## src/rtl/instr_fetch_unit.sv

```systemverilog
// Instruction fetch front end: owns the PC, captures the combinational memory word into an
// output register, hands it to decode over valid/ready, and resolves JMP/CALL/RET locally.
module instr_fetch_unit #(
  parameter int                ADDR_W      = 19,
  parameter logic [ADDR_W-1:0] RESET_PC    = '0,
  parameter int                STACK_DEPTH = 4
) (
  input  logic              clk,
  input  logic              rst,
  output logic [ADDR_W-1:0] imem_addr,
  input  logic [18:0]       imem_rdata,
  output logic              out_valid,
  input  logic              out_ready,
  output logic [18:0]       out_instr,
  output logic [ADDR_W-1:0] out_pc,
  input  logic              br_valid,
  input  logic              br_taken,
  output logic              stalled,
  output logic              halted,
  output logic [1:0]        err_code
);

  localparam int IDX_W = $clog2(STACK_DEPTH);
  localparam int SP_W  = IDX_W + 1;

  localparam logic [4:0] OP_ALU  = 5'b00000;
  localparam logic [4:0] OP_LD   = 5'b00001;
  localparam logic [4:0] OP_ST   = 5'b00010;
  localparam logic [4:0] OP_BEQ  = 5'b00011;
  localparam logic [4:0] OP_BNE  = 5'b00100;
  localparam logic [4:0] OP_JMP  = 5'b00101;
  localparam logic [4:0] OP_CALL = 5'b00110;
  localparam logic [4:0] OP_RET  = 5'b00111;

  localparam logic [1:0] ERR_NONE    = 2'b00;
  localparam logic [1:0] ERR_ILLEGAL = 2'b01;
  localparam logic [1:0] ERR_OVER    = 2'b10;
  localparam logic [1:0] ERR_UNDER   = 2'b11;

  typedef enum logic [1:0] {
    S_FETCH,
    S_WAIT_BR,
    S_HALT
  } state_t;

  state_t            state_reg, state_next;
  logic [ADDR_W-1:0] pc_reg, pc_next;
  logic              out_valid_reg, out_valid_next;
  logic [18:0]       out_instr_reg, out_instr_next;
  logic [ADDR_W-1:0] out_pc_reg, out_pc_next;
  logic [SP_W-1:0]   sp_reg, sp_next;
  logic [ADDR_W-1:0] br_pc_reg, br_pc_next;
  logic [7:0]        br_off_reg, br_off_next;
  logic [1:0]        err_reg, err_next;

  logic [ADDR_W-1:0] stack_mem [STACK_DEPTH];
  logic              push_en;
  logic [IDX_W-1:0]  push_idx;
  logic [IDX_W-1:0]  top_idx;

  logic              capture;
  logic              emit;
  logic [4:0]        opcode;
  logic [ADDR_W-1:0] pc_inc;
  logic [ADDR_W-1:0] jump_target;
  logic [ADDR_W-1:0] br_off_ext;
  logic              stack_full;
  logic              stack_empty;

  assign capture     = !out_valid_reg || out_ready;
  assign opcode      = imem_rdata[18:14];
  assign pc_inc      = pc_reg + ADDR_W'(1);
  assign jump_target = ADDR_W'(imem_rdata[13:0]);
  assign br_off_ext  = {{(ADDR_W-8){br_off_reg[7]}}, br_off_reg};
  assign stack_full  = (sp_reg == SP_W'(STACK_DEPTH));
  assign stack_empty = (sp_reg == '0);
  assign push_idx    = sp_reg[IDX_W-1:0];
  assign top_idx     = IDX_W'(sp_reg - SP_W'(1));

  always_comb begin
    state_next     = state_reg;
    pc_next        = pc_reg;
    out_valid_next = out_valid_reg;
    out_instr_next = out_instr_reg;
    out_pc_next    = out_pc_reg;
    sp_next        = sp_reg;
    br_pc_next     = br_pc_reg;
    br_off_next    = br_off_reg;
    err_next       = err_reg;
    push_en        = 1'b0;
    emit           = 1'b0;

    // The held word drains on any handshake, whatever state the fetch side is in.
    if (out_valid_reg && out_ready) begin
      out_valid_next = 1'b0;
    end

    case (state_reg)
      S_FETCH: begin
        if (capture) begin
          case (opcode)
            OP_ALU, OP_LD, OP_ST: begin
              emit    = 1'b1;
              pc_next = pc_inc;
            end
            OP_BEQ, OP_BNE: begin
              emit        = 1'b1;
              br_pc_next  = pc_reg;
              br_off_next = imem_rdata[7:0];
              state_next  = S_WAIT_BR;
            end
            OP_JMP: begin
              emit    = 1'b1;
              pc_next = jump_target;
            end
            OP_CALL: begin
              if (stack_full) begin
                state_next = S_HALT;
                err_next   = ERR_OVER;
              end else begin
                emit    = 1'b1;
                push_en = 1'b1;
                sp_next = sp_reg + SP_W'(1);
                pc_next = jump_target;
              end
            end
            OP_RET: begin
              if (stack_empty) begin
                state_next = S_HALT;
                err_next   = ERR_UNDER;
              end else begin
                emit    = 1'b1;
                sp_next = sp_reg - SP_W'(1);
                pc_next = stack_mem[top_idx];
              end
            end
            default: begin
              state_next = S_HALT;
              err_next   = ERR_ILLEGAL;
            end
          endcase
          if (emit) begin
            out_valid_next = 1'b1;
            out_instr_next = imem_rdata;
            out_pc_next    = pc_reg;
          end
        end
      end
      S_WAIT_BR: begin
        if (br_valid) begin
          pc_next    = br_taken ? (br_pc_reg + ADDR_W'(1) + br_off_ext)
                                : (br_pc_reg + ADDR_W'(1));
          state_next = S_FETCH;
        end
      end
      S_HALT: begin
      end
      default: begin
        state_next = S_HALT;
      end
    endcase
  end

  always_ff @(posedge clk) begin
    if (rst) begin
      state_reg     <= S_FETCH;
      pc_reg        <= RESET_PC;
      out_valid_reg <= 1'b0;
      out_instr_reg <= '0;
      out_pc_reg    <= '0;
      sp_reg        <= '0;
      br_pc_reg     <= '0;
      br_off_reg    <= '0;
      err_reg       <= ERR_NONE;
    end else begin
      state_reg     <= state_next;
      pc_reg        <= pc_next;
      out_valid_reg <= out_valid_next;
      out_instr_reg <= out_instr_next;
      out_pc_reg    <= out_pc_next;
      sp_reg        <= sp_next;
      br_pc_reg     <= br_pc_next;
      br_off_reg    <= br_off_next;
      err_reg       <= err_next;
    end
  end

  // Entry contents need no reset: only slots below the stack pointer are ever read.
  always_ff @(posedge clk) begin
    if (!rst && push_en) begin
      stack_mem[push_idx] <= pc_inc;
    end
  end

  assign imem_addr = pc_reg;
  assign out_valid = out_valid_reg;
  assign out_instr = out_instr_reg;
  assign out_pc    = out_pc_reg;
  assign stalled   = (state_reg == S_WAIT_BR);
  assign halted    = (state_reg == S_HALT);
  assign err_code  = err_reg;

endmodule

```

## config.mk

```make
export PLATFORM = asap7
export DESIGN_NAME = instr_fetch_unit
export DESIGN_NICKNAME = d
export VERILOG_FILES = /design/src/rtl/instr_fetch_unit.sv
export SDC_FILE = /design/constraint.sdc
export NUM_CORES = 1
export LEC_CHECK = 0
export ABC_AREA = 1
export BUFFER_PORTS_ARGS = -buffer_cell BUFx2_ASAP7_75t_R
export CAP_MARGIN = 15
export CORE_UTILIZATION = 40
export CORNER = WC
export CTS_BUF_LIST = BUFx2_ASAP7_75t_R
export CTS_CLUSTER_SIZE = 28
export DETAILED_ROUTE_END_ITERATION = 7
export GPL_TIMING_DRIVEN = 0
export SLEW_MARGIN = 10
export SYNTH_ARGS = -nofsm -noshare
export SYNTH_HDL_FRONTEND = slang
export SYNTH_SLANG_ARGS = --single-unit
```

## constraint.sdc

```tcl
# times in ps, capacitances in fF
create_clock -name clk -period 845 [get_ports clk]
set_clock_uncertainty 20 [all_clocks]
set_input_delay 126.75 -clock clk [delete_from_list [all_inputs] [get_ports clk]]
set_output_delay 126.75 -clock clk [all_outputs]
set_load 3 [all_outputs]
```

Yosys cells after proc, flatten, opt, wreduce, memory -nomap -nowiden
Memories as Yosys holds them, arrays and structs flattened. Cells that the tools add are included.

Bits in registers: 92. Latch bits: 0. Bits in writable memories: 76. Memory bits (read-only): 0. Output and inout port bits: 62. Word-level logic and storage cells: 91. Memories: 1.

Add/sub/neg operators: 5. $mul: 0. Divide/modulo/power cells: 0. $lt $le $gt $ge: 0. Eq/ne operators: 22. Shift operators: 0. Muxes and demuxes: 32. Bitwise operators: 2. Reductions and logical operators: 20.

Memory list: stack_mem (depth 4, width 19, rd ports 1, clocked after Yosys merged registers in 0, write ports 1, line 56) `logic [ADDR_W-1:0] stack_mem [STACK_DEPTH];`.

Operators with widths (count): 2-to-1 mux 19 bit (5); one-hot mux 19 bit (4 select lines) (1); adder 19 x 1 -> 19 bit (second input constant) (2); one-hot mux 19 bit (2 select lines) (1); equality test 5 x 3 -> 1 bit (second input constant) (4); adder 19 bit (1); != test 2 bit (second input constant) (7); 2-to-1 mux 1 bit (13); != test 3 bit (second input constant) (4); one-hot mux 2 bit (3 select lines) (2); AND reduction 6 bit (2); equality test 5 x 2 -> 1 bit (second input constant) (2); 2-to-1 mux 2 bit (5); AND reduction 5 bit (2); one-hot mux 2 bit (4 select lines) (1); 2-to-1 mux 3 bit (2); one-hot mux 3 bit (2 select lines) (1); AND reduction 3 bit (2); OR reduction 6 bit (1); equality test 5 x 1 -> 1 bit (second input constant) (1); logical NOT 5 bit (1); != test 5 x 1 -> 1 bit (second input constant) (1); nonzero test 2 bit (2); OR reduction 4 bit (1); other kinds (14) (17).

Longest topological paths before layout
Gate-level depths: netlist (run 1).

Depth after elaboration: 8. Depth in mapped cells: 18.

Least setup slack after synthesis (run 1)
Ideal clock, no wire load.

Kind: reg-to-reg. From: register br_pc_reg[0]. To: register pc_reg[14], in the netlist imem_addr[14]. Setup time: 30.0 ps. Arrival: 584.5 ps. Setup slack: 210.5 ps. Cell stages (with the launch flop): 15. Buffers on the path: 0. Clock period less this slack: 634.5 ps. Cell sequence: DFFHQNx1 > NOR2x2 > NAND2x2 > NOR2x1 > NOR2x1 > NOR2x1 > XOR2x2 > NOR2x1 > NAND2x1 > NOR2x1 > OAI21x1 > NAND2x1 > XOR2x2 > AO21x1 > AOI21x1.

Longest elaborated chain between the ends: 5.

RTL lines: start: declaration (line 52) `logic [ADDR_W-1:0] br_pc_reg, br_pc_next;`; start signal: assignment (line 182) `br_pc_reg <= br_pc_next;`; adder 19 x 1 -> 19 bit * (line 151, 152); adder 19 bit (line 151) `pc_next = br_taken ? (br_pc_reg + ADDR_W'(1) + br_off_ext)`; 2-to-1 mux 19 bit * (line 151); 2-to-1 mux 19 bit * (line 150) `if (br_valid) begin`; one-hot mux 19 bit (2 select lines) * (line 98) `case (state_reg)`; end signal: assignment (line 177) `pc_reg <= pc_next;`; end: declaration (line 47) `logic [ADDR_W-1:0] pc_reg, pc_next;`.

Every way passes the cells marked *; elsewhere a longest branch is shown, timed or not. The select of a mux whose other input is x is not followed. A chain may end at the register's enable or synchronous reset.

Worst setup path in the final report (run 1)
Same ends and word-level chain as after synthesis.

==> summary.txt, run 1 <==
Logic synthesis
  • Synth unique cells: 42
  • Synth top area cells: DFFHQNx1 33%, AO21x1 8.0%, INVx1 6.1%
  • Ys flop type: DFFHQNx1
  • Yosys warns: 1
  • Avg Cell Area, Syn: 0.119 sq um
  • Sequential area share after synthesis: 33.1%
  • Post-Syn Instances: 1,248
  • Synthesized area: 148 sq um
  • Syn nets: 1,274
  • Post-synth top area share: 33.1%
  • Async SR Flop Fraction: 0%
  • Yosys top cell by area: DFFHQNx1
  • Number of synthesized register bits: 168

Final layout
  • Area added between synthesis and finish: 9.76%
  • Largest reg by FF count: stack_mem
  • Ant. Diodes: 0
  • Nets: 1,384
  • Most frequent cells in the layout: 205 x INVx1, 203 x BUFx2, 168 x DFFHQNx1
  • Max FFs per register: 76
  • Proportion of layout cells with a drive suffix above 1: 32.9%
  • Commonest non-fill, non-tap cell in the layout: INVx1
  • Post-Layout Cell Count: 1,511

Die
  • Core Region: 362 sq um
  • Overall die height: 21.2 microns
  • Die X-Extent: 21.2 microns
  • Row cnt: 70
  • Initial cell density of the core: 40.9%
  • Total die area: 451 sq um
  • Ports: 86

Placed design
  • GPL Wtd Cong: 0.594
  • I/O Buffers: 84
  • Placed cells: 1,472
  • DP HPWL: 2.77 mm

Timing
  • Final Max Tran Viols: 0
  • Final Cycle Share: 84.4%
  • Measured slew at the worst slew-check pin: 134 ps
  • Unrepaired setup endpoints after global routing: false
  • Post-layout min period: 714 ps
  • Final number of hold-violating endpoints: 0
  • Max-slew headroom: 58.2%
  • Fmax: 1400 MHz
  • Setup_tns: 0 ps
  • Final setup viols: 0

Setup path
  • Worst Setup End Kind: flop
  • CP max FO: 7
  • Setup CP Type: flop to flop
  • Crit path DAT: 804 ps
  • Crit start category: flop
  • Critical Path RT: 936 ps

Clock network
  • Maximum clock insertion buffer count: 2
  • Post-CTS Hold Fix Bufs: 6
  • CTS tree: done
  • Clock sink count: 168
  • Worst skew pair latency: 140 ps
  • Reg clk slew, reported paths: 75 ps
  • Post-CTS resize count: 0
  • Total setup buffers inserted after CTS: 0
  • Clock root cell: BUFx2
  • H-tree levels: 4
  • Cts bufs inserted: 17

Detailed routing
  • Final ANT Viol Nets: 0
  • Wl on M2: 1.56 mm
  • DRT Pass-1 Iters: 4
  • DR WL M3: 1.61 mm
  • Final wirelength: 3.53 mm
  • M4 WL: 277 microns
  • Vias per Instance: 7.15
  • Vias: 10,809
  • Per-cell routed wire length: 2.33 microns
  • DR iter-0 viols: 221
  • Drt drc: 0

Pwr
  • Power per cell area: 2310 nW/um^2
  • Int Power: 0.000254 W
  • VDD IR max: 0.953 mV
  • Sw Pwr: 0.000119 W
  • Pleak: 2160 nW
  • Net Sw Frac: 31.7%
  • Clock share of power: 27.1%
  • Register share of total power: 54.4%
  • Gate power share: 18.5%

GRT
  • Vias in the first global route: 9,638
  • Gr ovfl total: 0
  • GR Util All Layers: 9.38%
  • First-pass GRT wire length: 5.33 mm
  • Largest net degree at the start of global routing: 17

Min path
  • Worst Hold Class: input pin to flop

Run
  • Max Cap Viol: 0

Status
  • Status: complete, no violations
-- cell families after synthesis --
kind of cell	after synthesis	share of synthesized area, %
AO/OA/AOI/OAI	386	28.1
AND/OR/NAND/NOR	327	21.4
buffers and inverters	317	11.9
flip-flops	168	33.1
XOR/XNOR	46	4.99
adder cells (fa/ha/maj)	4	0.453
-- cell usage after synthesis, types with 2 or more instances --
cell and number:
XOR2x2 40, AO32x1 3, INVx2 6, OR3x1 10, NAND3x1 13, OA22x2 4
OA211x2 42, OA21x2 73, AO21x1 136, AND2x2 28, NOR2x2 6, NAND2x2 11
BUFx2 95, OAI22x1 2, FAx1 2, INVx1 205, BUFx6f 7, MAJx2 2
DFFHQNx1 168, AO22x1 33, AOI21x1 48, NOR2x1 101, AND3x1 54, OR4x1 6
AOI211x1 4, BUFx4 2, AOI221x1 7, OAI21x1 29, NOR3x1 7, XNOR2x2 5
NAND2x1 85, AOI22x1 4
-- path summary, 6_finish.rpt --
check,start,endpoint,slack [ps],cells after the start
setup reg to reg,br_pc_reg[0],imem_addr[14],131,14
hold reg to reg,br_pc_reg[18],br_pc_reg[18],61,1
hold / removal,rst,br_pc_reg[0],15,3
setup / recovery,br_pc_reg[0],imem_addr[14],131,14
-- critical path, cell delays in order (launching register included) --
cell and delay [ps]:
DFFHQNx1 129, NOR2x2 63, NAND2x2 62, NOR2x1 41, NOR2x1 23, NOR2x1 29
XOR2x2 64, NOR2x1 34, NAND2x1 27, NOR2x1 27, OAI21x1 43, NAND2x1 23
XOR2x2 43, AO21x1 36, AOI21x1 17
-- stage by stage --
stage                     area, sq um  util [%]  total power, W  worst slack [ps]  hold slack (ps)
after global placement            158      43.7        0.000280               131             62.6
after floorplan                   148         -        0.000264               211             60.8
after global routing              162      44.8        0.000387               111             5.68
after detailed placement          158      43.7        0.000280               127             63.5
final                             162      44.8        0.000375               131             15.0
after CTS                         162      44.8        0.000376               141             2.58
-- power groups by stage --
stage	Combinational (W)	Clock [W]	Sequential (W)
after global placement	0.0000687	0	0.000212
after floorplan	0.0000536	0	0.000211
after global routing	0.0000726	0.000109	0.000205
final	0.0000693	0.000102	0.000204
after CTS	0.0000694	0.000103	0.000204
after detailed placement	0.0000687	0	0.000212
-- metal layers --
metal | part of all wire (%) | GRT usage [%] | vias to the layer above
M2 | 44 | 23.6 | 5953
M4 | 7.9 | 2.88 | 72
M3 | 46 | 17.5 | 531
M6 | 0 | 0 | 0
M5 | 2.0 | 1.81 | 2
M7 | 0 | 0 | -
M1 | - | - | 4251
-- final cells by class --
type,instances,area (sq um)
Buffer,106,8.35
Clock buffer,17,1.24
Clock inverter,15,2.49
Fill cell,1911,200
Inverter,211,9.32
Multi-Input combinational cell,763,81.4
Sequential cell,168,49.0
Tap cell,140,4.08
Timing Repair Buffer,91,6.63
Power figures use the tool's default switching activity.
==> inputs of run 2 (changes only) <==
--- a/config.mk
+++ b/config.mk
@@ -5,7 +5,7 @@
 export SDC_FILE = /design/constraint.sdc
 export NUM_CORES = 1
 export LEC_CHECK = 0
-export ABC_AREA = 1
+export ABC_AREA = 0
 export BUFFER_PORTS_ARGS = -buffer_cell BUFx2_ASAP7_75t_R
 export CAP_MARGIN = 15
 export CORE_UTILIZATION = 40
==> constraint.sdc (replaced) <==
# times in ps, capacitances in fF
create_clock -name clk -period 580 [get_ports clk]
set_clock_uncertainty 20 [all_clocks]
set_input_delay 87 -clock clk [delete_from_list [all_inputs] [get_ports clk]]
set_output_delay 87 -clock clk [all_outputs]
set_load 3 [all_outputs]
==> summary.txt, run 2 <==
Logic synthesis
  • Yosys top cell by area: DFFHQNx1 (unchanged)
  • Sequential area share after synthesis: 33.3% (was 33.1%)
  • Synth top area cells: DFFHQNx1 33%, OA211x2 9.2%, AO21x1 8.8% (was DFFHQNx1 33%, AO21x1 8.0%, INVx1 6.1%)
  • Post-Syn Instances: 1,226 (was 1,248)
  • Post-synth top area share: 33.3% (was 33.1%)
  • Synthesized area: 147 sq um (was 148 sq um)
  • Count leader, synth: DFFHQNx1 (was INVx1)
  • Synth unique cells: 38 (was 42)
  • Avg Cell Area, Syn: 0.120 sq um (was 0.119 sq um)
  • Top post-synthesis cells by count: 168 x DFFHQNx1, 156 x BUFx2, 148 x AO21x1 (was 205 x INVx1, 168 x DFFHQNx1, 136 x AO21x1)
  • Async SR Flop Fraction: 0% (unchanged)
  • Ys flop type: DFFHQNx1 (unchanged)
  • Yosys warns: 1 (unchanged)
  • Syn nets: 1,252 (was 1,274)
  • Number of synthesized register bits: 168 (unchanged)

Pwr
  • Clock share of power: 26.4% (was 27.1%)
  • Power per cell area: 3390 nW/um^2 (was 2310 nW/um^2)
  • VDD IR max: 1.38 mV (was 0.953 mV)
  • Int Power: 0.000390 W (was 0.000254 W)
  • Pleak: 2490 nW (was 2160 nW)
  • Sw Pwr: 0.000179 W (was 0.000119 W)
  • Net Sw Frac: 31.4% (was 31.7%)
  • Register share of total power: 53.3% (was 54.4%)
  • Gate power share: 20.3% (was 18.5%)

Clock network
  • Clock sink count: 168 (unchanged)
  • Clock root cell: BUFx2 (unchanged)
  • Cts bufs inserted: 17 (unchanged)
  • Reg clk slew, reported paths: 76 ps (was 75 ps)
  • Worst skew pair latency: 146 ps (was 140 ps)
  • Maximum clock insertion buffer count: 2 (unchanged)
  • CTS tree: done (unchanged)
  • H-tree levels: 4 (unchanged)

Placed design
  • I/O Buffers: 82 (was 84)
  • DP HPWL: 2.88 mm (was 2.77 mm)
  • Cell area after placement: 157 sq um (was 158 sq um)
  • GPL Wtd Cong: 0.584 (was 0.594)

Final layout
  • Max FFs per register: 76 (unchanged)
  • Area added between synthesis and finish: 14.5% (was 9.76%)
  • Ant. Diodes: 0 (unchanged)
  • Most frequent cells in the layout: 286 x BUFx2, 168 x DFFHQNx1, 146 x AO21x1 (was 205 x INVx1, 203 x BUFx2, 168 x DFFHQNx1)
  • Proportion of layout cells with a drive suffix above 1: 47.6% (was 32.9%)
  • # fillers: 1,918 (was 1,911)
  • Nets: 1,428 (was 1,384)
  • Largest reg by FF count: stack_mem (unchanged)
  • Commonest non-fill, non-tap cell in the layout: BUFx2 (was INVx1)
  • Final Core Density: 46.6% (was 44.8%)
  • Fin area: 168 sq um (was 162 sq um)

Run
  • Max Cap Viol: 0 (unchanged)

Min path
  • Hold_sp: out_ready (was rst)
  • Worst Hold Class: input pin to flop (unchanged)

Detailed routing
  • Final ANT Viol Nets: 0 (unchanged)
  • Wl on M2: 1.60 mm (was 1.56 mm)
  • DR top layer: M5
  • DR WL M3: 1.95 mm (was 1.61 mm)
  • Vias per Instance: 7.59 (was 7.15)
  • Vias: 11,802 (was 10,809)
  • Final wirelength: 3.96 mm (was 3.53 mm)
  • DRT Pass-1 Iters: 4 (unchanged)
  • Per-cell routed wire length: 2.54 microns (was 2.33 microns)
  • M4 WL: 306 microns (was 277 microns)
  • Drt drc: 0 (unchanged)
  • DR iter-0 viols: 271 (was 221)

GRT
  • GR Util All Layers: 10.5% (was 9.38%)
  • First-pass GRT wire length: 5.84 mm (was 5.33 mm)
  • Largest net degree at the start of global routing: 17 (unchanged)
  • Vias in the first global route: 10,316 (was 9,638)
  • Gr ovfl total: 0 (unchanged)

Timing
  • Unrepaired setup endpoints after global routing: true (was false)
  • Max-slew headroom: 59.8% (was 58.2%)
  • Fmax: 1230 MHz (was 1400 MHz)
  • Final Cycle Share: 140% (was 84.4%)
  • Final setup viols: 36 (was 0)
  • Final number of hold-violating endpoints: 0 (unchanged)
  • Min setup slack post-route: -232 ps (was 131 ps)
  • Final Max Tran Viols: 0 (unchanged)
  • Post-layout min period: 812 ps (was 714 ps)
  • Measured slew at the worst slew-check pin: 128 ps (was 134 ps)

Setup path
  • Slowest stage delay, CP: 121 ps (was 129 ps)
  • CP max FO: 5 (was 7)
  • Slowest library cell on the worst path: DFFHQNx1 (unchanged)
  • Crit path DAT: 918 ps (was 804 ps)
  • Critical Path RT: 686 ps (was 936 ps)
  • Worst-path cell chain: XOR2x2 -> FAx1 -> FAx1 -> INVx1 -> AO221x1 -> OA211x2 -> AO221x1 -> AO21x1 -> BUFx6f -> OR4x1 -> AO21x1 -> XOR2x2 -> OA211x2 -> OA21x2 (was NOR2x2 -> NAND2x2 -> NOR2x1 -> NOR2x1 -> NOR2x1 -> XOR2x2 -> NOR2x1 -> NAND2x1 -> NOR2x1 -> OAI21x1 -> NAND2x1 -> XOR2x2 -> AO21x1 -> AOI21x1)
  • Worst r2r src: br_pc_reg[1] (was br_pc_reg[0])
  • Worst setup path startpoint: br_pc_reg[1] (was br_pc_reg[0])
  • Worst Setup End Kind: flop (unchanged)
  • Crit start category: flop (unchanged)
  • Setup CP Type: flop to flop (unchanged)
  • Reg2Reg Setup Slack: -232 ps (was 131 ps)

Die
  • Ports: 86 (unchanged)
  • Die X-Extent: 21.2 microns (about the same)
  • Overall die height: 21.2 microns (about the same)
  • Total die area: 448 sq um (was 451 sq um)
  • Row cnt: 70 (unchanged)
  • Initial cell density of the core: 40.7% (was 40.9%)
  • Core Region: 361 sq um (was 362 sq um)

Status
  • Violated checks: setup timing
  • Status: finished with violations (was complete, no violations)
## run 2: changes by cell type after synthesis, sizes merged, moves of 37 or more
cell   previous run  this run
INV             211       127
BUF             106       158
OA211            42       116
NOR2            107        70
AOI21            48        11
## run 2: worst paths after layout
check / endpoint / depth (start not counted)
setup / recovery: imem_addr[9] / 14
hold / removal: out_valid / 6
setup reg to reg: imem_addr[9] / 14
hold reg to reg: err_code[1] / 1
## run 2: cells by family (layout without fill, tap and decap cells)
family / count (synthesis) / count (layout) / synth area share [%]
adders and majority gates: 4 / 4 / 0.456
DFF: 168 / 168 / 33.3
and+or+nand+nor: 328 / 328 / 20.3
buffers and inverters: 285 / 474 / 11.6
xor gates and xnor gates: 50 / 50 / 5.47
AOI/OAI and AO/OA: 391 / 391 / 28.8
## run 2: stage by stage
step           setup WS (ps)  power, W  hold WS, ps  instances  setup TNS (ps)
2_1_floorplan           -203  0.000402         62.6       1226           -2202
3_3_place_gp            -247  0.000425         67.0       1448           -8071
3_5_place_dp            -246  0.000425         65.0       1448           -8203
4_1_cts                 -223  0.000571         5.16       1538           -3158
5_1_grt                 -253  0.000586        0.324       1555           -3738
6_report                -232  0.000571         18.4       1555           -3251
## run 2: critical path, delay by kind of cell, from the launching register on
family | cells | cell delay [ps]
AOI/OAI and AO/OA | 7 | 304
xor gates and xnor gates | 2 | 122
adders and majority gates | 2 | 104
buffers and inverters | 2 | 64
DFF | 1 | 121
and+or+nand+nor | 1 | 57
## run 2: power by group through the flow
stage	registers (W)	clock network, W	logic [W]
after floorplan	0.000315	0	0.0000876
final	0.000304	0.000151	0.000116
after global routing	0.000306	0.000159	0.000121
after global placement	0.000316	0	0.000109
after CTS	0.000304	0.000152	0.000115
after detailed placement	0.000316	0	0.000110
## run 2: layout make-up
type / count / area (sq um) / share of cell area (%)
Buffer: 152 / 12.1 / 7.21
Clock inverter: 15 / 2.07 / 1.23
Timing Repair Buffer: 163 / 12.4 / 7.36
Clock buffer: 17 / 1.24 / 0.736
Tap cell: 140 / 4.08 / 2.42
Inverter: 127 / 5.66 / 3.36
Sequential cell: 168 / 49.0 / 29.1
Multi-Input combinational cell: 773 / 81.8 / 48.6
## run 2: routing by layer
| metal | track usage (%) | up-vias |
|---|---|---|
| M1 | - | 4458 |
| M3 | 21.4 | 610 |
| M4 | 2.13 | 119 |
| M7 | 0 | - |
| M6 | 0 | 0 |
| M5 | 2.18 | 0 |
| M2 | 25.2 | 6615 |
## run 2: repair_timing
action | in CTS | in global routing
hold buffers | 25 | 2
setup endpoints to repair | 123 | 82
setup buffers | 38 | 17
endpoints found under the hold margin | 32 | 2
pin swaps | 41 | 31
resized for setup | 54 | 25
cloned | 0 | 1
==> inputs of run 3 (changes only) <==
--- a/config.mk
+++ b/config.mk
@@ -14,6 +14,7 @@
 export CTS_CLUSTER_SIZE = 28
 export DETAILED_ROUTE_END_ITERATION = 7
 export GPL_TIMING_DRIVEN = 0
+export RECOVER_POWER = 50
 export SLEW_MARGIN = 10
 export SYNTH_ARGS = -nofsm -noshare
 export SYNTH_HDL_FRONTEND = slang
==> summary.txt, run 3 (same netlist as run 2, synthesis figures left out) <==
Placed design
  • Placed cells: 1,448 (unchanged)
  • I/O Buffers: 82 (unchanged)
  • Cell area after placement: 157 sq um (unchanged)
  • GPL Wtd Cong: 0.584 (unchanged)
  • DP HPWL: 2.88 mm (unchanged)
  • DP Worst Slack: -246 ps (unchanged)

Final layout
  • Area added between synthesis and finish: 14.5% (about the same)
  • Most frequent cells in the layout: 287 x BUFx2, 168 x DFFHQNx1, 146 x AO21x1 (was 286 x BUFx2, 168 x DFFHQNx1, 146 x AO21x1)
  • Final Core Density: 46.6% (about the same)
  • Max FFs per register: 76 (unchanged)
  • Commonest non-fill, non-tap cell in the layout: BUFx2 (unchanged)
  • Ant. Diodes: 0 (unchanged)
  • Nets: 1,428 (unchanged)
  • Largest reg by FF count: stack_mem (unchanged)
  • Fin area: 168 sq um (about the same)
  • Post-Layout Cell Count: 1,555 (unchanged)
  • Proportion of layout cells with a drive suffix above 1: 47.5% (was 47.6%)

Timing
  • Post-layout min period: 808 ps (was 812 ps)
  • Final setup viols: 49 (was 36)
  • Final Max Tran Viols: 0 (unchanged)
  • Max-slew headroom: 59.6% (was 59.8%)
  • Unrepaired setup endpoints after global routing: true (unchanged)
  • Final number of hold-violating endpoints: 0 (unchanged)
  • Measured slew at the worst slew-check pin: 129 ps (was 128 ps)
  • Final Cycle Share: 139% (was 140%)
  • Fmax: 1240 MHz (was 1230 MHz)
  • Min setup slack post-route: -228 ps (was -232 ps)
  • Setup_tns: -3322 ps (was -3251 ps)

Die
  • Core Region: 361 sq um (unchanged)
  • Overall die height: 21.2 microns (unchanged)
  • Total die area: 448 sq um (unchanged)
  • Initial cell density of the core: 40.7% (unchanged)
  • Row cnt: 70 (unchanged)
  • Ports: 86 (unchanged)
  • Die X-Extent: 21.2 microns (unchanged)

Setup path
  • Crit start category: flop (unchanged)
  • Worst r2r src: br_pc_reg[1] (unchanged)
  • Crit path DAT: 915 ps (was 918 ps)
  • Worst setup path startpoint: br_pc_reg[1] (unchanged)
  • Worst Setup End Kind: flop (unchanged)
  • Setup CP Type: flop to flop (unchanged)
  • CP max FO: 5 (unchanged)
  • Critical Path RT: 686 ps (about the same)

Clock network
  • Reg clk slew, reported paths: 75 ps (was 76 ps)
  • H-tree levels: 4 (unchanged)
  • Worst skew pair latency: 146 ps (about the same)
  • Maximum clock insertion buffer count: 2 (unchanged)
  • Clock root cell: BUFx2 (unchanged)
  • CTS tree: done (unchanged)
  • Cts bufs inserted: 17 (unchanged)
  • Clock sink count: 168 (unchanged)

Min path
  • Worst Hold Class: input pin to flop (unchanged)
  • Hold_sp: out_ready (unchanged)

Pwr
  • Net Sw Frac: 31.3% (was 31.4%)
  • Register share of total power: 53.3% (about the same)
  • Int Power: 0.000389 W (was 0.000390 W)
  • Sw Pwr: 0.000179 W (about the same)
  • Pleak: 2490 nW (about the same)
  • VDD IR max: 1.38 mV (about the same)
  • Power per cell area: 3390 nW/um^2 (about the same)
  • Clock share of power: 26.3% (was 26.4%)
  • Gate power share: 20.3% (about the same)

Detailed routing
  • Vias: 11,725 (was 11,802)
  • DRT Pass-1 Iters: 4 (unchanged)
  • Final wirelength: 3.96 mm (about the same)
  • Vias per Instance: 7.54 (was 7.59)
  • Drt drc: 0 (unchanged)
  • DR iter-0 viols: 288 (was 271)
  • Per-cell routed wire length: 2.55 microns (was 2.54 microns)
  • Final ANT Viol Nets: 0 (unchanged)

GRT
  • Gr ovfl total: 0 (unchanged)
  • Vias in the first global route: 10,316 (unchanged)
  • GR Util All Layers: 10.5% (unchanged)
  • Largest net degree at the start of global routing: 17 (unchanged)
  • First-pass GRT wire length: 5.84 mm (unchanged)

Run
  • Max Cap Viol: 0 (unchanged)

Status
  • Violated checks: setup timing (unchanged)
  • Status: finished with violations (unchanged)
==> run 3: cell count changes in the layout (fill, tap and decap cells not counted) <==
| cell | before | now |
|---|---|---|
| AND4x1 | 7 | 8 |
| AND4x2 | 1 | 0 |
| BUFx2 | 286 | 287 |
| BUFx3 | 27 | 26 |
==> run 3: power groups by stage <==
stage | logic (W) | registers [W] | clock network (W)
2_1_floorplan | 0.0000876 | 0.000315 | 0
3_3_place_gp | 0.000109 | 0.000316 | 0
3_5_place_dp | 0.000110 | 0.000316 | 0
4_1_cts | 0.000115 | 0.000304 | 0.000152
5_1_grt | 0.000121 | 0.000306 | 0.000159
6_report | 0.000116 | 0.000304 | 0.000150
==> run 3: layout make-up <==
| cell class | instances | area [sq um] |
|---|---|---|
| timing repair buffer | 163 | 12.4 |
| fill | 1920 | 193 |
| inverter | 127 | 5.66 |
| tap | 140 | 4.08 |
| sequential | 168 | 49.0 |
| buffer | 152 | 12.1 |
| clock buffer | 17 | 1.24 |
| clock inverter | 15 | 2.07 |
| multi-input combinational | 773 | 81.8 |
==> run 3: critical path, stage by stage, from the launching register on <==
cell	delay [ps]
DFFHQNx1	120
XOR2x2	70
FAx1	46
FAx1	58
INVx1	29
AO221x1	51
OA211x2	57
AO221x1	48
AO21x1	45
BUFx6f	35
OR4x1	57
AO21x1	35
XOR2x2	52
OA211x2	38
OA21x2	31
==> run 3: metrics by stage <==
step / power, W / hold WS, ps
final: 0.000571 / 18.6
after CTS: 0.000571 / 5.16
after detailed placement: 0.000425 / 65.0
after global routing: 0.000586 / 0.324
after floorplan: 0.000402 / 62.6
after global placement: 0.000425 / 67.0
==> run 3: what timing repair did <==
item	CTS	global route
hold buffers	25	2
gates cloned	0	1
endpoints found under the setup margin	123	82
hold endpoints to repair	32	2
setup buffers	38	17
resized for setup	54	25
pin swaps	41	31
==> run 3: worst paths after layout <==
path,endpoint,slack [ps],cells after the start
min reg2reg,err_code[1],65,1
max,imem_addr[9],-228,14
max reg2reg,imem_addr[9],-228,14
min,out_valid,19,6
==> run 3: layer usage <==
layer | track usage, % | wire length (microns) | vias to the layer above
M1 | - | - | 4458
M7 | 0 | 0 | -
M3 | 21.4 | 1960 | 610
M2 | 25.2 | 1600 | 6545
M4 | 2.13 | 300 | 112
M6 | 0 | 0 | 0
M5 | 2.18 | 94 | 0
